File: config.mk
export PLATFORM = asap7
export DESIGN_NAME = multicycle_ctrl_flat
export DESIGN_NICKNAME = d
export VERILOG_FILES = /design/src/rtl/multicycle_ctrl_if.sv /design/src/rtl/multicycle_ctrl.sv /design/src/flat_wrapper.sv
export SDC_FILE = /design/constraint.sdc
export NUM_CORES = 1
export LEC_CHECK = 0
export CORE_MARGIN = 1.2
export CORE_UTILIZATION = 30
export CORNER = WC
export CTS_CLUSTER_SIZE = 8
export DETAILED_ROUTE_END_ITERATION = 7
export DONT_BUFFER_PORTS = 1
export GPL_TIMING_DRIVEN = 1
export PLACE_DENSITY = 0.48
export SETUP_SLACK_MARGIN = 50.0
export SYNTH_ARGS = -nofsm -noshare
export SYNTH_HDL_FRONTEND = slang
export SYNTH_SLANG_ARGS = --single-unit
export TNS_END_PERCENT = 100
File: constraint.sdc
# times in ps, capacitances in fF
create_clock -name clk -period 430 [get_ports clk]
set_clock_uncertainty 20 [all_clocks]
set_input_delay 0 -clock clk [delete_from_list [all_inputs] [get_ports clk]]
set_output_delay 0 -clock clk [all_outputs]
set_load 5 [all_outputs]
File: src/rtl/multicycle_ctrl_if.sv
// Control bundle between the multicycle MIPS sequencer and its datapath.
// The sequencer (master) receives the opcode, the ALU zero flag and the memory
// ready handshake. It drives every mux select and write enable, plus a debug
// view of its state.
interface multicycle_ctrl_if;
  logic [5:0] opcode;
  logic       zero;
  logic       mem_ready;

  logic       pc_en;
  logic       ir_write;
  logic       mem_write;
  logic       reg_write;
  logic       iord;
  logic       reg_dst;
  logic       mem_to_reg;
  logic       alu_src_a;
  logic [1:0] alu_src_b;
  logic [1:0] alu_op;
  logic [1:0] pc_src;
  logic       instr_done;
  logic       illegal_op;
  logic [3:0] state;

  modport master (
    input  opcode, zero, mem_ready,
    output pc_en, ir_write, mem_write, reg_write,
    output iord, reg_dst, mem_to_reg, alu_src_a, alu_src_b, alu_op, pc_src,
    output instr_done, illegal_op, state
  );

  modport slave (
    output opcode, zero, mem_ready,
    input  pc_en, ir_write, mem_write, reg_write,
    input  iord, reg_dst, mem_to_reg, alu_src_a, alu_src_b, alu_op, pc_src,
    input  instr_done, illegal_op, state
  );
endinterface

File: src/rtl/multicycle_ctrl.sv
// Moore-style control sequencer for the multicycle MIPS datapath.
// The sequencer handles one instruction at a time. Memory states stall on
// mem_ready. Opcodes it does not support are flagged with a one-cycle
// illegal_op pulse, and the sequencer then returns to FETCH.
module multicycle_ctrl #(
  parameter bit         MEM_WAIT_EN = 1'b1,
  parameter logic [5:0] OP_RTYPE    = 6'b000000,
  parameter logic [5:0] OP_LW       = 6'b100011,
  parameter logic [5:0] OP_SW       = 6'b101011,
  parameter logic [5:0] OP_BEQ      = 6'b000100,
  parameter logic [5:0] OP_ADDI     = 6'b001000,
  parameter logic [5:0] OP_J        = 6'b000010
) (
  input  logic              clk,
  input  logic              rst_n,
  multicycle_ctrl_if.master bus
);

  typedef enum logic [3:0] {
    S_FETCH    = 4'd0,
    S_DECODE   = 4'd1,
    S_MEMADR   = 4'd2,
    S_MEMRD    = 4'd3,
    S_MEMWB    = 4'd4,
    S_MEMWR    = 4'd5,
    S_EXEC     = 4'd6,
    S_ALUWB    = 4'd7,
    S_BRANCH   = 4'd8,
    S_ADDIEXEC = 4'd9,
    S_ADDIWB   = 4'd10,
    S_JUMP     = 4'd11
  } state_t;

  state_t state_q, state_d;

  // With wait states disabled, every memory access completes in one cycle.
  logic mem_rdy;
  assign mem_rdy = MEM_WAIT_EN ? bus.mem_ready : 1'b1;

  // The enables and pulses are first decoded from state. They are then gated
  // with rst_n, so that no write can escape while reset is held.
  logic pc_en_raw, ir_write_raw, mem_write_raw, reg_write_raw;
  logic instr_done_raw, illegal_op_raw;

  // State register. Reset sends the sequencer back to FETCH, and any
  // instruction in progress is aborted.
  // NOTE: the asynchronous reset appears in the sensitivity list, and the state
  // uses non-blocking assignment, so every flop updates from the same
  // pre-edge values.
  always_ff @(posedge clk or negedge rst_n) begin
    if (!rst_n) state_q <= S_FETCH;
    else        state_q <= state_d;
  end

  // Next-state and output decode from the current state. Only the memory
  // enables, the handshake-gated enables and the branch pc_en look at inputs.
  // NOTE: every output gets a default first, so each path assigns it and no
  // latch is inferred.
  always_comb begin
    state_d        = state_q;
    pc_en_raw      = 1'b0;
    ir_write_raw   = 1'b0;
    mem_write_raw  = 1'b0;
    reg_write_raw  = 1'b0;
    instr_done_raw = 1'b0;
    illegal_op_raw = 1'b0;
    bus.iord       = 1'b0;
    bus.reg_dst    = 1'b0;
    bus.mem_to_reg = 1'b0;
    bus.alu_src_a  = 1'b0;
    bus.alu_src_b  = 2'b00;
    bus.alu_op     = 2'b00;
    bus.pc_src     = 2'b00;

    case (state_q)
      S_FETCH: begin
        bus.alu_src_b = 2'b01;           // PC + 4
        ir_write_raw  = mem_rdy;
        pc_en_raw     = mem_rdy;
        if (mem_rdy) state_d = S_DECODE;
      end
      S_DECODE: begin
        bus.alu_src_b = 2'b11;           // Compute the branch target ahead of time.
        case (bus.opcode)
          OP_LW, OP_SW: state_d = S_MEMADR;
          OP_RTYPE:     state_d = S_EXEC;
          OP_BEQ:       state_d = S_BRANCH;
          OP_ADDI:      state_d = S_ADDIEXEC;
          OP_J:         state_d = S_JUMP;
          default: begin
            state_d        = S_FETCH;
            illegal_op_raw = 1'b1;
          end
        endcase
      end
      S_MEMADR: begin
        bus.alu_src_a = 1'b1;
        bus.alu_src_b = 2'b10;
        // The IR still holds the opcode, so it is safe to steer on it again.
        state_d = (bus.opcode == OP_LW) ? S_MEMRD : S_MEMWR;
      end
      S_MEMRD: begin
        bus.iord = 1'b1;
        if (mem_rdy) state_d = S_MEMWB;
      end
      S_MEMWB: begin
        bus.mem_to_reg = 1'b1;
        reg_write_raw  = 1'b1;
        instr_done_raw = 1'b1;
        state_d        = S_FETCH;
      end
      S_MEMWR: begin
        bus.iord      = 1'b1;
        mem_write_raw = 1'b1;            // Stays asserted for the whole stall.
        if (mem_rdy) begin
          instr_done_raw = 1'b1;
          state_d        = S_FETCH;
        end
      end
      S_EXEC: begin
        bus.alu_src_a = 1'b1;
        bus.alu_op    = 2'b10;
        state_d       = S_ALUWB;
      end
      S_ALUWB: begin
        bus.reg_dst    = 1'b1;
        reg_write_raw  = 1'b1;
        instr_done_raw = 1'b1;
        state_d        = S_FETCH;
      end
      S_BRANCH: begin
        bus.alu_src_a  = 1'b1;
        bus.alu_op     = 2'b01;
        bus.pc_src     = 2'b01;
        pc_en_raw      = bus.zero;
        instr_done_raw = 1'b1;
        state_d        = S_FETCH;
      end
      S_ADDIEXEC: begin
        bus.alu_src_a = 1'b1;
        bus.alu_src_b = 2'b10;
        state_d       = S_ADDIWB;
      end
      S_ADDIWB: begin
        reg_write_raw  = 1'b1;
        instr_done_raw = 1'b1;
        state_d        = S_FETCH;
      end
      S_JUMP: begin
        bus.pc_src     = 2'b10;
        pc_en_raw      = 1'b1;
        instr_done_raw = 1'b1;
        state_d        = S_FETCH;
      end
      default: state_d = S_FETCH;        // Encodings 12-15: all outputs idle.
    endcase
  end

  assign bus.pc_en      = pc_en_raw      & rst_n;
  assign bus.ir_write   = ir_write_raw   & rst_n;
  assign bus.mem_write  = mem_write_raw  & rst_n;
  assign bus.reg_write  = reg_write_raw  & rst_n;
  assign bus.instr_done = instr_done_raw & rst_n;
  assign bus.illegal_op = illegal_op_raw & rst_n;
  assign bus.state      = state_q;

endmodule

File: src/flat_wrapper.sv
// flat-port wrapper written by rule: the top's interface ports become plain ports
module multicycle_ctrl_flat 
#(
  parameter bit         MEM_WAIT_EN = 1'b1,
  parameter logic [5:0] OP_RTYPE    = 6'b000000,
  parameter logic [5:0] OP_LW       = 6'b100011,
  parameter logic [5:0] OP_SW       = 6'b101011,
  parameter logic [5:0] OP_BEQ      = 6'b000100,
  parameter logic [5:0] OP_ADDI     = 6'b001000,
  parameter logic [5:0] OP_J        = 6'b000010
)
  (clk, rst_n, bus_opcode, bus_zero, bus_mem_ready, bus_pc_en, bus_ir_write, bus_mem_write, bus_reg_write, bus_iord, bus_reg_dst, bus_mem_to_reg, bus_alu_src_a, bus_alu_src_b, bus_alu_op, bus_pc_src, bus_instr_done, bus_illegal_op, bus_state);
  multicycle_ctrl_if bus_i ();
  input  logic clk;
  input  logic rst_n;
  input wire logic [$bits(bus_i.opcode)-1:0] bus_opcode;
  input wire logic [$bits(bus_i.zero)-1:0] bus_zero;
  input wire logic [$bits(bus_i.mem_ready)-1:0] bus_mem_ready;
  output wire logic [$bits(bus_i.pc_en)-1:0] bus_pc_en;
  output wire logic [$bits(bus_i.ir_write)-1:0] bus_ir_write;
  output wire logic [$bits(bus_i.mem_write)-1:0] bus_mem_write;
  output wire logic [$bits(bus_i.reg_write)-1:0] bus_reg_write;
  output wire logic [$bits(bus_i.iord)-1:0] bus_iord;
  output wire logic [$bits(bus_i.reg_dst)-1:0] bus_reg_dst;
  output wire logic [$bits(bus_i.mem_to_reg)-1:0] bus_mem_to_reg;
  output wire logic [$bits(bus_i.alu_src_a)-1:0] bus_alu_src_a;
  output wire logic [$bits(bus_i.alu_src_b)-1:0] bus_alu_src_b;
  output wire logic [$bits(bus_i.alu_op)-1:0] bus_alu_op;
  output wire logic [$bits(bus_i.pc_src)-1:0] bus_pc_src;
  output wire logic [$bits(bus_i.instr_done)-1:0] bus_instr_done;
  output wire logic [$bits(bus_i.illegal_op)-1:0] bus_illegal_op;
  output wire logic [$bits(bus_i.state)-1:0] bus_state;
  assign bus_i.opcode = bus_opcode;
  assign bus_i.zero = bus_zero;
  assign bus_i.mem_ready = bus_mem_ready;
  assign bus_pc_en = bus_i.pc_en;
  assign bus_ir_write = bus_i.ir_write;
  assign bus_mem_write = bus_i.mem_write;
  assign bus_reg_write = bus_i.reg_write;
  assign bus_iord = bus_i.iord;
  assign bus_reg_dst = bus_i.reg_dst;
  assign bus_mem_to_reg = bus_i.mem_to_reg;
  assign bus_alu_src_a = bus_i.alu_src_a;
  assign bus_alu_src_b = bus_i.alu_src_b;
  assign bus_alu_op = bus_i.alu_op;
  assign bus_pc_src = bus_i.pc_src;
  assign bus_instr_done = bus_i.instr_done;
  assign bus_illegal_op = bus_i.illegal_op;
  assign bus_state = bus_i.state;
  multicycle_ctrl #(.MEM_WAIT_EN(MEM_WAIT_EN), .OP_RTYPE(OP_RTYPE), .OP_LW(OP_LW), .OP_SW(OP_SW), .OP_BEQ(OP_BEQ), .OP_ADDI(OP_ADDI), .OP_J(OP_J)) u_core (.clk(clk), .rst_n(rst_n), .bus(bus_i));
endmodule
File: asap7_excerpts/config.mk
# Excerpt of asap7/config.mk
# The design's config.mk overrides what is set with ?=.
export DONT_USE_CELLS          = *x1p*_ASAP7* *xp*_ASAP7*
export DONT_USE_CELLS          += SDF* ICG*
export MIN_ROUTING_LAYER       ?= M2
export MIN_CLK_ROUTING_LAYER   ?= M4
export MAX_ROUTING_LAYER       ?= M7
File: asap7_excerpts/tech.lef
# Excerpt of asap7/lef/asap7_tech_1x_201209.lef
LAYER M2
  TYPE ROUTING ;
  DIRECTION HORIZONTAL ;
  WIDTH 0.018 ;
  PITCH 0.045 0.036 ;
END M2
LAYER M3
  TYPE ROUTING ;
  DIRECTION VERTICAL ;
  PITCH 0.036 ;
  WIDTH 0.018 ;
END M3
LAYER M4
  TYPE ROUTING ;
  DIRECTION HORIZONTAL ;
  PITCH 0.048 ;
  WIDTH 0.024 ;
END M4
LAYER M5
  TYPE ROUTING ;
  DIRECTION VERTICAL ;
  PITCH 0.048 ;
  WIDTH 0.024 ;
END M5
LAYER M6
  TYPE ROUTING ;
  DIRECTION HORIZONTAL ;
  PITCH 0.064 ;
  WIDTH 0.032 ;
END M6
LAYER M7
  TYPE ROUTING ;
  DIRECTION VERTICAL ;
  PITCH 0.064 ;
  WIDTH 0.032 ;
  TYPE ROUTING ;
  DIRECTION VERTICAL ;
END M7
# Excerpt of asap7/lef/asap7sc7p5t_28_R_1x_220121a.lef
SITE asap7sc7p5t
  CLASS CORE ;
  SIZE 0.054 BY 0.270 ;
END asap7sc7p5t
File: asap7_excerpts/setRC.tcl
# Excerpt of asap7/setRC.tcl
# kohm/um and fF/um, for estimates until the routed wires are extracted.
set_layer_rc -layer M2 -resistance 4.62311E-02 -capacitance 1.84542E-01
set_layer_rc -layer M3 -resistance 3.63251E-02 -capacitance 1.53955E-01
set_layer_rc -layer M4 -resistance 2.03083E-02 -capacitance 1.89434E-01
set_layer_rc -layer M5 -resistance 1.93005E-02 -capacitance 1.71593E-01
set_layer_rc -layer M6 -resistance 1.18619E-02 -capacitance 1.76146E-01
set_layer_rc -layer M7 -resistance 1.25311E-02 -capacitance 1.47030E-01
set_wire_rc -signal -resistance 3.23151E-02 -capacitance 1.73323E-01
set_wire_rc -clock -resistance 5.13971E-02 -capacitance 1.44549E-01
File: asap7_excerpts/cells.lib
/* Excerpt of the cell library that the flow read, with its values unchanged. Cells: for some kinds
   of gate, the type with the most instances after synthesis of the first run. Some cells of the
   worst setup path after synthesis of the first run are included. Delay tables are given for some
   arcs of that path, cut to the rows and columns near its slews and loads. Where several tables fit
   an arc's edges, the slowest sets its delay; tables that set no delay on this path are left out.
   Further tables are examples, with their first few index points only. All files have the units and
   conditions of the first. Other cells, attributes and tables are omitted. */
/* asap7/lib/NLDM/asap7sc7p5t_AO_RVT_SS_nldm_211120.lib.gz */
library (asap7sc7p5t_AO_RVT_SS_nldm_211120) {
  delay_model : table_lookup;
  capacitive_load_unit (1,ff);
  leakage_power_unit : "1pW";
  time_unit : "1ps";
  voltage_unit : "1V";
  nom_temperature : 100;
  nom_voltage : 0.63;
  operating_conditions (PVT_0P63V_100C) {
    process : 1;
    temperature : 100;
    voltage : 0.63;
  }
  lu_table_template (delay_template_7x7_x1) {
    variable_1 : input_net_transition;
    variable_2 : total_output_net_capacitance;
  }
  power_lut_template (power_template_7x7_x1) {
    variable_1 : input_transition_time;
    variable_2 : total_output_net_capacitance;
  }
  cell (AO21x1_ASAP7_75t_R) {
    area : 0.08748;
    leakage_power () {
      value : 1595.57;
    }
    pin (Y) {
      direction : output;
      function : "(A1 * A2) + (B)";
      timing () {
        related_pin : "B";
        timing_sense : positive_unate;
        timing_type : combinational;
        when : "(!A1 * A2)";
        cell_rise (delay_template_7x7_x1) {
          index_1 ("80, 160");
          index_2 ("1.44, 2.88, 5.76, 11.52");
          values ( \
            "43.681, 53.1996, 71.8767, 108.809", \
            "54.7643, 64.3441, 82.9674, 120.145" \
          );
        }
      }
      internal_power () {
        related_pin : "B";
        when : "(!A1 * !A2)";
        rise_power (power_template_7x7_x1) {
          index_1 ("5, 10");
          index_2 ("0.72, 1.44, 2.88");
          values ( \
            "0.0825674, 0.085276, 0.087346", \
            "0.0801757, 0.0829891, 0.0852547" \
          );
        }
      }
    }
    pin (A1) {
      direction : input;
      capacitance : 0.514506;
      rise_capacitance : 0.514506;
      fall_capacitance : 0.50706;
    }
    pin (A2) {
      direction : input;
      capacitance : 0.528252;
      rise_capacitance : 0.528014;
      fall_capacitance : 0.528252;
    }
    pin (B) {
      direction : input;
      capacitance : 0.529141;
      rise_capacitance : 0.525341;
      fall_capacitance : 0.529141;
    }
  }
}
/* asap7/lib/NLDM/asap7sc7p5t_INVBUF_RVT_SS_nldm_220122.lib.gz */
library (asap7sc7p5t_INVBUF_RVT_SS_nldm_211120) {
  lu_table_template (delay_template_7x7_x1) {
    variable_1 : input_net_transition;
    variable_2 : total_output_net_capacitance;
  }
  cell (BUFx2_ASAP7_75t_R) {
    area : 0.0729;
    leakage_power () {
      value : 1885.9;
    }
    pin (Y) {
      direction : output;
      function : "A";
      timing () {
        related_pin : "A";
        timing_sense : positive_unate;
        timing_type : combinational;
        cell_rise (delay_template_7x7_x1) {
          index_1 ("5, 10, 20");
          index_2 ("2.88, 5.76, 11.52");
          values ( \
            "29.7048, 39.3654, 58.0474", \
            "31.6256, 41.1868, 59.9505", \
            "35.1704, 44.8399, 63.53" \
          );
        }
      }
    }
    pin (A) {
      direction : input;
      capacitance : 0.5065;
      rise_capacitance : 0.5065;
      fall_capacitance : 0.506375;
    }
  }
  cell (INVx1_ASAP7_75t_R) {
    area : 0.04374;
    leakage_power () {
      value : 707.158;
    }
    pin (Y) {
      direction : output;
      function : "!A";
    }
    pin (A) {
      direction : input;
      capacitance : 0.578766;
      rise_capacitance : 0.578766;
      fall_capacitance : 0.578112;
    }
  }
}
/* asap7/lib/NLDM/asap7sc7p5t_OA_RVT_SS_nldm_211120.lib.gz */
library (asap7sc7p5t_OA_RVT_SS_nldm_211120) {
  cell (OA211x2_ASAP7_75t_R) {
    area : 0.11664;
    leakage_power () {
      value : 2244.72;
    }
    pin (Y) {
      direction : output;
      function : "(A1 * B * C) + (A2 * B * C)";
    }
    pin (A1) {
      direction : input;
      capacitance : 0.452518;
      rise_capacitance : 0.450054;
      fall_capacitance : 0.452518;
    }
    pin (A2) {
      direction : input;
      capacitance : 0.481403;
      rise_capacitance : 0.481403;
      fall_capacitance : 0.480953;
    }
    pin (B) {
      direction : input;
      capacitance : 0.364942;
      rise_capacitance : 0.364942;
      fall_capacitance : 0.359935;
    }
    pin (C) {
      direction : input;
      capacitance : 0.375156;
      rise_capacitance : 0.375156;
      fall_capacitance : 0.368269;
    }
  }
}
/* asap7/lib/NLDM/asap7sc7p5t_SEQ_RVT_SS_nldm_220123.lib */
library (asap7sc7p5t_SEQ_RVT_SS_nldm_220123) {
  lu_table_template (delay_template_7x7) {
    variable_1 : input_net_transition;
    variable_2 : total_output_net_capacitance;
  }
  cell (DFFASRHQNx1_ASAP7_75t_R) {
    area : 0.37908;
    pin (QN) {
      direction : output;
      function : "IQN";
      timing () {
        related_pin : "CLK";
        timing_sense : non_unate;
        timing_type : rising_edge;
        cell_rise (delay_template_7x7) {
          index_1 ("5, 10, 20");
          index_2 ("2.88, 5.76");
          values ( \
            "97.0244, 119.339", \
            "98.8772, 121.191", \
            "102.605, 124.919" \
          );
        }
      }
    }
    pin (CLK) {
      direction : input;
      capacitance : 0.433982;
      rise_capacitance : 0.433982;
      fall_capacitance : 0.433396;
    }
    pin (D) {
      direction : input;
      capacitance : 0.527811;
      rise_capacitance : 0.527811;
      fall_capacitance : 0.521693;
    }
    pin (RESETN) {
      direction : input;
      capacitance : 0.704025;
      rise_capacitance : 0.704025;
      fall_capacitance : 0.701066;
    }
    pin (SETN) {
      direction : input;
      capacitance : 1.02641;
      rise_capacitance : 1.02641;
      fall_capacitance : 1.0259;
    }
    ff (IQN,IQNN) {
      clear : "!SETN";
      clocked_on : "CLK";
      next_state : "!D";
      preset : "!RESETN";
    }
  }
}
/* asap7/lib/NLDM/asap7sc7p5t_SIMPLE_RVT_SS_nldm_211120.lib.gz */
library (asap7sc7p5t_SIMPLE_RVT_SS_nldm_211120) {
  lu_table_template (delay_template_7x7_x1) {
    variable_1 : input_net_transition;
    variable_2 : total_output_net_capacitance;
  }
  power_lut_template (power_template_7x7_x1) {
    variable_1 : input_transition_time;
    variable_2 : total_output_net_capacitance;
  }
  cell (AND3x1_ASAP7_75t_R) {
    area : 0.08748;
    pin (Y) {
      direction : output;
      function : "(A * B * C)";
      timing () {
        related_pin : "C";
        timing_sense : positive_unate;
        timing_type : combinational;
        cell_rise (delay_template_7x7_x1) {
          index_1 ("40, 80, 160");
          index_2 ("0.72, 1.44");
          values ( \
            "41.2338, 47.1267", \
            "47.3412, 53.3992", \
            "56.6691, 63.0106" \
          );
        }
      }
    }
    pin (A) {
      direction : input;
      capacitance : 0.548668;
      rise_capacitance : 0.547046;
      fall_capacitance : 0.548668;
    }
    pin (B) {
      direction : input;
      capacitance : 0.511133;
      rise_capacitance : 0.511133;
      fall_capacitance : 0.501984;
    }
    pin (C) {
      direction : input;
      capacitance : 0.510343;
      rise_capacitance : 0.510343;
      fall_capacitance : 0.499426;
    }
  }
  cell (AND4x1_ASAP7_75t_R) {
    area : 0.10206;
    leakage_power () {
      value : 1383.4;
    }
    pin (Y) {
      direction : output;
      function : "(A * B * C * D)";
      timing () {
        related_pin : "D";
        timing_sense : positive_unate;
        timing_type : combinational;
        cell_rise (delay_template_7x7_x1) {
          index_1 ("20, 40, 80");
          index_2 ("1.44, 2.88, 5.76, 11.52");
          values ( \
            "52.9465, 63.9305, 83.499, 120.806", \
            "56.275, 67.2258, 86.797, 124.097", \
            "61.8948, 73.0476, 92.7274, 130.075" \
          );
        }
      }
      internal_power () {
        related_pin : "D";
        rise_power (power_template_7x7_x1) {
          index_1 ("5, 10, 20");
          index_2 ("0.72, 1.44, 2.88");
          values ( \
            "0.081929, 0.0841965, 0.0871479", \
            "0.080081, 0.0821348, 0.0851353", \
            "0.0773068, 0.0793927, 0.0822959" \
          );
        }
      }
    }
    pin (A) {
      direction : input;
      capacitance : 0.553061;
      rise_capacitance : 0.552403;
      fall_capacitance : 0.553061;
    }
    pin (B) {
      direction : input;
      capacitance : 0.510941;
      rise_capacitance : 0.510941;
      fall_capacitance : 0.502132;
    }
    pin (C) {
      direction : input;
      capacitance : 0.507309;
      rise_capacitance : 0.507309;
      fall_capacitance : 0.496968;
    }
    pin (D) {
      direction : input;
      capacitance : 0.526481;
      rise_capacitance : 0.526481;
      fall_capacitance : 0.514802;
    }
  }
}
Word level (Yosys, flattened, before mapping):

Index checks and enable logic that the tools add are counted.

* flip-flop bits (word level): 4
* bits of input ports: 10
* output and inout bits: 20
* word-level logic and storage cells: 57

* equal/unequal tests: 19
* multiplexer cells: 21
* bitwise gates (word level): 6
* reductions and logical operators: 10

Operators by type and width (number)
* one-hot mux 4 bit (7 select lines): 1
* one-hot mux 4 bit (5 select lines): 1
* equality test 4 x 3 -> 1 bit (second input constant): 4
* equality test 4 bit (second input constant): 4
* equality test 6 bit (second input constant): 2
* two-way mux 4 bit: 3
* two-way mux 1 bit: 10
* equality test 4 x 2 -> 1 bit (second input constant): 2
* one-hot mux 2 bit (2 select lines): 2
* AND 1 bit: 6
* equality test 6 x 2 -> 1 bit (second input constant): 1
* equality test 6 x 3 -> 1 bit (second input constant): 1
* equality test 6 x 4 -> 1 bit (second input constant): 1
* zero test 6 bit: 1
* != test 2 bit (second input constant): 3
* one-hot mux 2 bit (3 select lines): 1
* OR reduction 2 bit: 3
* OR reduction 6 bit: 1
* OR reduction 5 bit: 1
* equality test 4 x 1 -> 1 bit (second input constant): 1
* zero test 4 bit: 1
* OR reduction 4 bit: 1
* two-way mux 3 bit: 1
* one-hot mux 1 bit (3 select lines): 1
* 3 further kinds: 3

Longest topological paths before layout:

Gate-level depths: netlist of the first run.

* word-level depth: 5
* depth in mapped cells: 6
* depth with buffers taken out: 4

Least setup slack after synthesis of the first run:

Ideal clock, no wire load.

* path kind: flip-flop to output port
* from: register u_core.state_q[2] (netlist: u_core.bus.state[2])
* to: output port bus_pc_en
* arrival: 350.2 ps
* required time: 410.0 ps
* path slack: 59.8 ps
* cell stages (with the launch flop): 5
* buffers on the path: 1
* path through: DFFASRHQNx1 > AND3x1 > BUFx2 > AND4x1 > AO21x1

* longest elaborated chain between the ends: 3
* elaborated cells on any way between the ends: 5
* classes of those cells: eq/ne (2); mux (1); bitwise (1); reduce/logical (1)

Ends and longest elaborated chain
* start: declaration: line multicycle_ctrl.sv:34 `state_t state_q, state_d;`
* start signal: assignment: line multicycle_ctrl.sv:52 `else state_q <= state_d;`
* equality test 4 bit or zero test 4 bit (tied branches): line multicycle_ctrl.sv:75 `case (state_q)`
* one-hot mux 1 bit (3 select lines) (*): line multicycle_ctrl.sv:75
* AND 1 bit (*): line multicycle_ctrl.sv:159 `assign bus.pc_en = pc_en_raw & rst_n;`
* end: declaration: line flat_wrapper.sv:19 `output wire logic [$bits(bus_i.pc_en)-1:0] bus_pc_en;`

Every way passes the cells marked *; elsewhere a longest branch is shown, timed or not.

Final worst setup path of the first run:

* from: register u_core.state_q[2] (netlist: u_core.bus.state[2])
* to: output port bus_instr_done

* longest elaborated chain between the ends: 4
* elaborated cells on any way between the ends: 9
* classes of those cells: eq/ne (6); mux (1); bitwise (1); reduce/logical (1)

Ends and longest elaborated chain
* equality test 4 x 3 -> 1 bit or equality test 4 bit (tied branches): line multicycle_ctrl.sv:75
* OR reduction 5 bit (no source line)
* one-hot mux 1 bit (2 select lines) (*): line multicycle_ctrl.sv:75
* AND 1 bit (*): line multicycle_ctrl.sv:163 `assign bus.instr_done = instr_done_raw & rst_n;`
* end: declaration: line flat_wrapper.sv:30 `output wire logic [$bits(bus_i.instr_done)-1:0] bus_instr_done;`

Marked as above.

Cells and area after synthesis of the first run, for the excerpt's cell types:

Instances and area
* AO21x1: number 8, area of all instances 0.700 µm²
* AND4x1: number 7, area of all instances 0.714 µm²
* BUFx2: number 7, area of all instances 0.510 µm²
* AND3x1: number 6, area of all instances 0.525 µm²
* OA211x2: number 5, area of all instances 0.583 µm²
* INVx1: number 5, area of all instances 0.219 µm²
* DFFASRHQNx1: number 4, area of all instances 1.516 µm²
* types not in the excerpt (21): number 41, area of all instances 4.549 µm²
* total: number 83, area of all instances 9.317 µm²

Slew, load and delay along the worst setup path after synthesis of the first run:

Ideal clock, no wire load.

* path kind: flip-flop to output port
* clock arrival at the launching flip-flop: 0.0 ps

Arc by arc
* DFFASRHQNx1: pins CLK -> QN, transitions rise -> rise, slew at the input 0.0 ps, fanout 7, load 4.15 fF, arc delay 105.0 ps
* AND3x1: pins C -> Y, transitions rise -> rise, slew at the input 79.2 ps, fanout 1, load 0.51 fF, arc delay 45.4 ps
* BUFx2: pins A -> Y, transitions rise -> rise, slew at the input 18.7 ps, fanout 3, load 6.03 fF, arc delay 45.3 ps
* AND4x1: pins D -> Y, transitions rise -> rise, slew at the input 48.2 ps, fanout 2, load 5.53 fF, arc delay 86.4 ps
* AO21x1: pins B -> Y, transitions rise -> rise, slew at the input 88.3 ps, fanout 1, load 5.00 fF, arc delay 68.1 ps

* arrival: 350.2 ps
* required time: 410.0 ps
* path slack: 59.8 ps

==> results of run 1 <==
-- final cells by class --
class | instances | area (µm²)
fill | 160 | 18.2
multi-input combinational | 58 | 6.34
timing repair buffer | 22 | 1.71
sequential | 4 | 1.52
tap | 40 | 1.17
inverter | 8 | 0.408
clock buffer | 3 | 0.219
tie | 4 | 0.175
-- through the flow --
step / hold WS, ps / utilization [%] / instance area, µm² / total power, W
6_report: 2.00 / 38.8 / 11.5 / 0.0000486
2_1_floorplan: -48.2 / - / 9.45 / 0.0000363
3_5_place_dp: -48.0 / 35.1 / 10.5 / 0.0000376
5_1_grt: 4.54 / 38.8 / 11.5 / 0.0000509
3_3_place_gp: -48.0 / 35.1 / 10.5 / 0.0000377
4_1_cts: 1.56 / 38.8 / 11.5 / 0.0000489
-- report_power, final --
group | switching, W | internal (W)
combinational | 0.0000192 | 0.0000121
sequential | 0.00000101 | 0.00000717
clock | 0.00000362 | 0.00000546
total | 0.0000238 | 0.0000247
-- layer usage --
metal / wire length [µm] / vias to the layer above / track usage [%]
M2: 94 / 447 / 9.60
M7: 0 / - / 0
M5: 14 / 0 / 2.36
M6: 0 / 0 / 0
M3: 105 / 52 / 9.12
M4: 25 / 16 / 1.63
M1: - / 326 / -
-- worst paths after layout --
kind                                       end  slack, ps  depth (start not counted)                 from
max                             bus_instr_done         57                          4  u_core.bus.state[2]
min reg2reg                u_core.bus.state[1]        140                          2  u_core.bus.state[2]
min in group asynchronous  u_core.bus.state[0]         13                          5                rst_n
max in group asynchronous  u_core.bus.state[2]        358                          5                rst_n
max reg2reg                u_core.bus.state[1]         81                          4  u_core.bus.state[3]
min                        u_core.bus.state[3]          2                          4        bus_opcode[2]
-- worst max-delay path, stage by stage (launching register included) --
cell and delay, ps:
DFFASRHQNx1 91, INVx2 40, OA211x2 68, AO21x1 34, OA211x2 69
-- Yosys cell counts, drive strengths merged (2+ instances only) --
| library cell | n |
|---|---|
| OA211 | 5 |
| OR4 | 4 |
| AO211 | 2 |
| AND5 | 2 |
| AND4 | 8 |
| NAND2 | 2 |
| AND2 | 5 |
| NOR3 | 2 |
| OR3 | 3 |
| DFFASRHQN | 4 |
| XNOR2 | 2 |
| AO21 | 8 |
| AO22 | 2 |
| NOR2 | 2 |
| BUF | 12 |
| AND3 | 6 |
| INV | 8 |
-- cell families after synthesis --
logic type	after synthesis	share of synthesized area (%)
flip-flops	4	16.3
other	1	0.469
buffers and inverters	20	15.3
AND/OR/NAND/NOR	36	38.8
XOR/XNOR	3	5.16
AO/OA/AOI/OAI	19	23.9
-- timing repair --
item,4_1_cts,5_1_grt
hold endpoints to repair,8,0
hold buffers,9,0
endpoints found under the setup margin,4,3
gates resized for setup,5,0
setup buffers,1,0
==> impl_metrics.py, run 1 <==
metrics = {
    "global_route": {
        "grt_pass1_wl_um": 365,
        "grt_pass1_vias": 807,
        "track_usage_pct": 4.64,
        "grt_overflow": 0,
        "grt_max_degree": 16,
    },
    "timing": {
        "period_needed_ps": 373,
        "setup_ws_ps": 56.5,
        "setup_viol": 0,
        "finalSetupTns_ps": 0,
        "worstMarginPinSlew_ps": 85.1,
        "maxSlewViolCount": 0,
        "timing.slew.headroom_pct": 73.4,
        "rsz0062_at_grt": "true",
        "hold_violations": 0,
        "max_freq_mhz": 2680,
        "finalCritPeriodShare_pct": 86.9,
    },
    "logic_synthesis": {
        "synth-async-reset-ratio_pct": 100,
        "synth_cell_types": 28,
        "synth_warnings": 1,
        "syn_area_per_cell_um2": 0.112,
        "ys_seq_elements": 4,
        "netlist.area_leader.share_pct": 16.3,
        "netlist_area_um2": 9.32,
        "seq_area_frac_synth_pct": 16.3,
        "synth_area_leader_cell": "DFFASRHQNx1",
        "ys_top_cells_by_area": "DFFASRHQNx1 16%, AND4x1 7.7%, AO21x1 7.5%",
        "synth_top_flop_cell": "DFFASRHQNx1",
        "synthCells": 83,
    },
    "cells_and_area": {
        "n_antenna_cell": 0,
        "mostFrequentLayoutCell": "BUFx2",
        "layout_common_cells": "22 x BUFx2, 7 x AND4x1, 7 x AO21x1",
        "largest_reg_flops": 4,
        "finalNetCount": 111,
        "area_growth_pct": 23.8,
        "drive_gt1_share_pct": 48.5,
        "instances_no_fill": 139,
    },
    "critical_path": {
        "path_max_fanout": 6,
        "end_kind": "output port",
        "critPathArrivalTime_ps": 353,
        "cp-start-kind": "register",
        "crit_required_ps": 410,
        "path_class": "reg2out",
    },
    "place": {
        "dp_cells": 126,
        "io_buffers": 0,
        "gp_congestion": 0.449,
        "dp_hpwl_um": 185,
        "place_ws_ps": 78.1,
    },
    "clocking": {
        "cts_tree": "done",
        "clock-root-buffer": "BUFx2",
        "numCtsBuffers": 3,
        "clock_sinks": 4,
        "clock_latency_ps": 51,
        "cts_max_level": 1,
        "cts_buffer_depth": 2,
        "cts.reportedPaths.clkPinSlew_ps": 15,
    },
    "hold_path": {
        "hold_class": "in2reg",
    },
    "drt": {
        "drtAntennaViolNets": 0,
        "dr_total_vias": 841,
        "via_per_inst": 6.05,
        "dr.first_iter.drc_count": 28,
        "drc_errors": 0,
        "dr.pass1.iters": 2,
        "wirelength_um": 238,
        "wl_per_cell_um": 1.71,
    },
    "die": {
        "die_y_um": 7.97,
        "num_rows": 20,
        "ios": 30,
        "die_area_um2": 63.6,
        "die_x_um": 7.97,
        "fp.coreArea_um2": 29.7,
        "initial_core_util_pct": 31.3,
    },
    "job": {
        "maxCapViolCount": 0,
    },
    "power_and_ir_drop": {
        "peakVddDrop_mv": 2.06,
        "p_leak_nw": 140,
        "power_density_nw_per_um2": 4220,
    },
    "run_status": {
        "outcome": "finished clean",
    },
}
Power figures use the tool's default switching activity.
==> inputs of run 2 (changes only) <==
--- a/config.mk
+++ b/config.mk
@@ -8,11 +8,11 @@
 export CORE_MARGIN = 1.2
 export CORE_UTILIZATION = 30
 export CORNER = WC
-export CTS_CLUSTER_SIZE = 8
+export CTS_BUF_LIST = BUFx4_ASAP7_75t_R BUFx8_ASAP7_75t_R
 export DETAILED_ROUTE_END_ITERATION = 7
 export DONT_BUFFER_PORTS = 1
 export GPL_TIMING_DRIVEN = 1
-export PLACE_DENSITY = 0.48
+export PLACE_DENSITY = 0.45
 export SETUP_SLACK_MARGIN = 50.0
 export SYNTH_ARGS = -nofsm -noshare
 export SYNTH_HDL_FRONTEND = slang
==> run 2 against run 1 <==
Against the previous run: sequential share of layout area shrank 1.2 points; core utilization grew 3.9 points; final cell count rose by 9.4%; sequential power grew 4.4%; clock power grew 49%; via count grew 10%; count of clock-buffer cells in the layout unchanged; die area stayed put; non-clock buffer count is 12 higher; global-route usage grew 0.54 points; critical endpoint unchanged.
==> impl_metrics.py, run 2 (synthesized netlist as in run 1, its figures left out) <==
metrics = {
    "critical_path": {
        "r2r_slack_ps": 49,
        "end_kind": "output port",
        "rr_endpoint": "u_core.bus.state[1]",
        "r2r_cells": 5,
        "critPathArrivalTime_ps": 365,
        "crit_required_ps": 410,
        "r2r-start": "u_core.bus.state[0]",
        "cp-start-kind": "register",
        "path_max_fanout": 5,
        "path_class": "reg2out",
    },
    "place": {
        "dp_cells": 126,
        "gp_congestion": 0.448,
        "io_buffers": 0,
        "dp_hpwl_um": 192,
    },
    "global_route": {
        "grt_pass1_wl_um": 401,
        "grt-busiest-layer": "M2",
        "grt_util_m3_pct": 9.27,
        "grt_pass1_vias": 862,
        "grt_use_m4_pct": 2.98,
        "grt_overflow": 0,
        "use_m2_pct": 11.4,
        "grt_max_degree": 16,
        "track_usage_pct": 5.18,
    },
    "clocking": {
        "clock_latency_ps": 64,
        "numCtsBuffers": 3,
        "clock_sinks": 4,
        "cts_tree": "done",
        "cts_buffer_depth": 2,
        "clock-root-buffer": "BUFx4",
        "cts_max_level": 1,
        "cts.reportedPaths.clkPinSlew_ps": 16,
    },
    "die": {
        "initial_core_util_pct": 31.3,
        "die_y_um": 7.97,
        "num_rows": 20,
        "fp.coreArea_um2": 29.7,
        "die_x_um": 7.97,
        "die_area_um2": 63.6,
        "ios": 30,
    },
    "drt": {
        "wirelength_um": 266,
        "wl_per_cell_um": 1.75,
        "via_per_inst": 6.11,
        "dr.first_iter.drc_count": 26,
        "drtAntennaViolNets": 0,
        "dr_total_vias": 928,
        "dr.pass1.iters": 2,
        "drc_errors": 0,
    },
    "cells_and_area": {
        "layout_common_cells": "28 x BUFx2, 7 x AND4x1, 7 x AO21x1",
        "drive_gt1_share_pct": 53.6,
        "fin_util_pct": 42.6,
        "instances_no_fill": 152,
        "mostFrequentLayoutCell": "BUFx2",
        "n_antenna_cell": 0,
        "area_growth_pct": 36.1,
        "finalNetCount": 124,
        "largest_reg_flops": 4,
    },
    "hold_path": {
        "holdPathEnd": "u_core.bus.state[1]",
        "worstHoldPathCells": 4,
        "holdCritStartpoint": "bus_mem_ready",
        "hold_class": "in2reg",
    },
    "timing": {
        "maxSlewViolCount": 0,
        "max_freq_mhz": 2600,
        "timing.slew.headroom_pct": 73.8,
        "period_needed_ps": 385,
        "finalCritPeriodShare_pct": 89.4,
        "rsz0062_at_grt": "true",
        "finalSetupTns_ps": 0,
        "worstMarginPinSlew_ps": 83.8,
        "setup_viol": 0,
        "hold_violations": 0,
    },
    "power_and_ir_drop": {
        "peakVddDrop_mv": 2.31,
        "power_density_nw_per_um2": 4640,
        "p_leak_nw": 164,
        "finalPower_w": 0.0000588,
    },
    "job": {
        "maxCapViolCount": 0,
    },
    "run_status": {
        "outcome": "finished clean",
    },
}
[run 2: metal layers]
| layer | part of all wire, % | routed length, µm |
|---|---|---|
| M2 | 35 | 94 |
| M3 | 42 | 112 |
| M4 | 17 | 45 |
| M5 | 4.9 | 13 |
| M6 | 0 | 0 |
| M7 | 0 | 0 |
[run 2: worst max-delay path, stage by stage, from the launching register on]
cell,delay [ps]
DFFASRHQNx1,112
INVx3,30
OA211x2,55
AO21x1,34
OA211x2,69
[run 2: where the power goes]
| part | leakage (nW) | internal (W) | switching, W |
|---|---|---|---|
| combinational | 151 | 0.0000160 | 0.0000206 |
| clock | 4.95 | 0.00000971 | 0.00000379 |
| sequential | 7.79 | 0.00000717 | 0.00000137 |
[run 2: worst max path at each step]
| stage | end | slack (ps) | start | cells past startpoint |
|---|---|---|---|---|
| after CTS | bus_instr_done | 46 | u_core.bus.state[0] | 4 |
| after global placement | u_core.bus.state[1] | 77 | u_core.bus.state[0] | 4 |
| after floorplan | bus_pc_en | 60 | u_core.bus.state[2] | 4 |
| after detailed placement | u_core.bus.state[1] | 67 | u_core.bus.state[0] | 4 |
| final | bus_instr_done | 45 | u_core.bus.state[0] | 4 |
| after global routing | bus_instr_done | 34 | u_core.bus.state[0] | 4 |
[run 2: through the flow]
stage	cell area (µm²)	setup slack, ps	hold WS, ps
2_1_floorplan	9.45	59.8	-48.2
3_3_place_gp	10.5	76.8	-48.0
3_5_place_dp	10.5	66.6	-47.8
4_1_cts	12.6	45.6	0.217
5_1_grt	12.7	33.5	2.98
6_report	12.7	45.5	1.09
[run 2: repair_timing]
item,CTS,global route
hold buffers,15,0
endpoints found under the hold margin,8,0
setup buffers,7,0
gates cloned,1,0
setup endpoints to repair,7,6
resized for setup,8,2
[run 2: layout make-up]
type / count / area [µm²]
repair inverters: 1 / 0.0437
fillers: 173 / 17.1
tie cells: 4 / 0.175
flip-flops and latches: 4 / 1.52
repair buffers: 34 / 2.60
well taps: 40 / 1.17
clock buffers: 3 / 0.306
multi-input cells: 58 / 6.46
inverters: 8 / 0.423
==> inputs of run 3 (changes only) <==
--- a/config.mk
+++ b/config.mk
@@ -5,7 +5,7 @@
 export SDC_FILE = /design/constraint.sdc
 export NUM_CORES = 1
 export LEC_CHECK = 0
-export CORE_MARGIN = 1.2
+export CORE_MARGIN = 2
 export CORE_UTILIZATION = 30
 export CORNER = WC
 export CTS_BUF_LIST = BUFx4_ASAP7_75t_R BUFx8_ASAP7_75t_R
==> run 3 against run 2 <==
Against the previous run: critical path depth shrank 1; highest routed layer unchanged; largest power group unchanged; register-to-register slack better by 6 ps; routed wire length grew 2.3%; hold slack about the same; via count down 5.9%; design area decreased by 3.8%; first-iteration DRC count is 65% lower; power shrank 7.1%; sequential power shrank 1%.
==> impl_metrics.py, run 3 (synthesized netlist as in run 1, its figures left out) <==
metrics = {
    "global_route": {
        "grt_pass1_vias": 791,
        "grt_overflow": 0,
        "grt_max_degree": 16,
        "grt_pass1_wl_um": 416,
        "track_usage_pct": 3.61,
    },
    "clocking": {
        "cts_tree": "done",
        "clock_sinks": 4,
        "cts.reportedPaths.clkPinSlew_ps": 15,
        "numCtsBuffers": 3,
        "cts_buffer_depth": 2,
        "cts_max_level": 1,
        "clock_latency_ps": 62,
        "clock-root-buffer": "BUFx4",
    },
    "cells_and_area": {
        "area_growth_pct": 31.0,
        "n_antenna_cell": 0,
        "mostFrequentLayoutCell": "BUFx2",
        "layout_common_cells": "25 x BUFx2, 7 x AND4x1, 7 x AO21x1",
        "fillCellCount": 175,
        "multiInputGateArea_um2": 6.34,
        "ff_latch_area_um2": 1.52,
        "drive_gt1_share_pct": 51.9,
        "largest_reg_flops": 4,
        "finalNetCount": 118,
    },
    "power_and_ir_drop": {
        "power_density_nw_per_um2": 4480,
        "finalPower_w": 0.0000546,
        "power_frac_comb_pct": 61.1,
        "seqPwrFrac_pct": 15.5,
        "p_clk_share_pct": 23.5,
        "p_switching_w": 0.0000241,
        "peakVddDrop_mv": 1.68,
        "p_leak_nw": 155,
        "p_sw_share_pct": 44.1,
        "p_int_w": 0.0000304,
    },
    "timing": {
        "finalSetupTns_ps": 0,
        "finalCritPeriodShare_pct": 90.4,
        "maxSlewViolCount": 0,
        "max_freq_mhz": 2570,
        "rsz0062_at_grt": "true",
        "worstMarginPinSlew_ps": 90.8,
        "timing.slew.headroom_pct": 71.6,
        "period_needed_ps": 389,
        "setup_viol": 0,
        "hold_violations": 0,
    },
    "drt": {
        "drc_errors": 0,
        "via_per_inst": 5.98,
        "dr.pass1.iters": 2,
        "wl_m3_um": 114,
        "dr_wl_m4_um": 32,
        "wirelength_um": 272,
        "wl_per_cell_um": 1.86,
        "wl_m2_um": 103,
        "drtAntennaViolNets": 0,
        "dr.first_iter.drc_count": 9,
        "dr_total_vias": 873,
    },
    "hold_path": {
        "hold_class": "in2reg",
    },
    "die": {
        "die_x_um": 9.57,
        "fp.coreArea_um2": 29.7,
        "ios": 30,
        "initial_core_util_pct": 31.3,
        "die_area_um2": 91.6,
        "num_rows": 20,
        "die_y_um": 9.57,
    },
    "critical_path": {
        "critPathArrivalTime_ps": 369,
        "cp-start-kind": "register",
        "end_kind": "output port",
        "crit_required_ps": 410,
        "path_class": "reg2out",
        "path_max_fanout": 5,
    },
    "job": {
        "maxCapViolCount": 0,
    },
    "place": {
        "io_buffers": 0,
        "gp_congestion": 0.469,
        "dp_hpwl_um": 215,
    },
    "run_status": {
        "outcome": "finished clean",
    },
}
[run 3: worst max-delay path, stage by stage (launching register included)]
cell and delay (ps):
DFFASRHQNx1 120, OA211x2 82, AO21x1 34, OA211x2 69
[run 3: power by group through the flow]
| stage | registers [W] | logic (W) | clock network (W) |
|---|---|---|---|
| after floorplan | 0.00000825 | 0.0000281 | 0 |
| after global placement | 0.00000854 | 0.0000295 | 0 |
| after detailed placement | 0.00000861 | 0.0000295 | 0 |
| after CTS | 0.00000841 | 0.0000336 | 0.0000131 |
| after global routing | 0.00000853 | 0.0000350 | 0.0000135 |
| final | 0.00000845 | 0.0000334 | 0.0000128 |
[run 3: area by class of cell]
| cell class | count | area share (%) |
|---|---|---|
| multi-input cells | 58 | 52.0 |
| repair buffers | 29 | 18.5 |
| flip-flops and latches | 4 | 12.4 |
| well taps | 40 | 9.56 |
| inverters | 8 | 3.58 |
| clock buffers | 3 | 2.51 |
| tie cells | 4 | 1.43 |
[run 3: metal layers]
layer / share of wire (%) / up-vias / track usage (%)
M3: 42 / 60 / 6.49
M1: - / 340 / -
M7: 0 / - / 0
M4: 12 / 15 / 1.50
M6: 0 / 0 / 0
M5: 8.5 / 0 / 1.97
M2: 38 / 458 / 7.80
[run 3: through the flow]
stage	utilization (%)	cells	hold slack (ps)	area, µm²	setup WS, ps
3_5_place_dp	35.1	126	-47.8	10.5	57.8
4_1_cts	40.8	146	0.698	12.1	40.6
3_3_place_gp	35.1	126	-47.8	10.5	64.8
2_1_floorplan	-	86	-48.2	9.45	59.8
5_1_grt	41.0	146	4.61	12.2	33.1
6_report	41.0	146	1.11	12.2	41.3
[run 3: final timing paths]
path / cells after the start / endpoint / startpoint / slack (ps)
max in group asynchronous: 5 / u_core.bus.state[2] / rst_n / 371
max reg2reg: 7 / u_core.bus.state[0] / u_core.bus.state[2] / 55
min in group asynchronous: 5 / u_core.bus.state[3] / rst_n / 4
min: 4 / u_core.bus.state[3] / bus_opcode[3] / 1
max: 3 / bus_instr_done / u_core.bus.state[3] / 41
min reg2reg: 2 / u_core.bus.state[1] / u_core.bus.state[0] / 134
[run 3: timing repair]
action / 4_1_cts / 5_1_grt
endpoints found under the setup margin: 10 / 7
pin swaps: 0 / 0
hold endpoints to repair: 8 / 0
setup buffers: 4 / 0
hold buffers: 13 / 0
resized for setup: 5 / 3
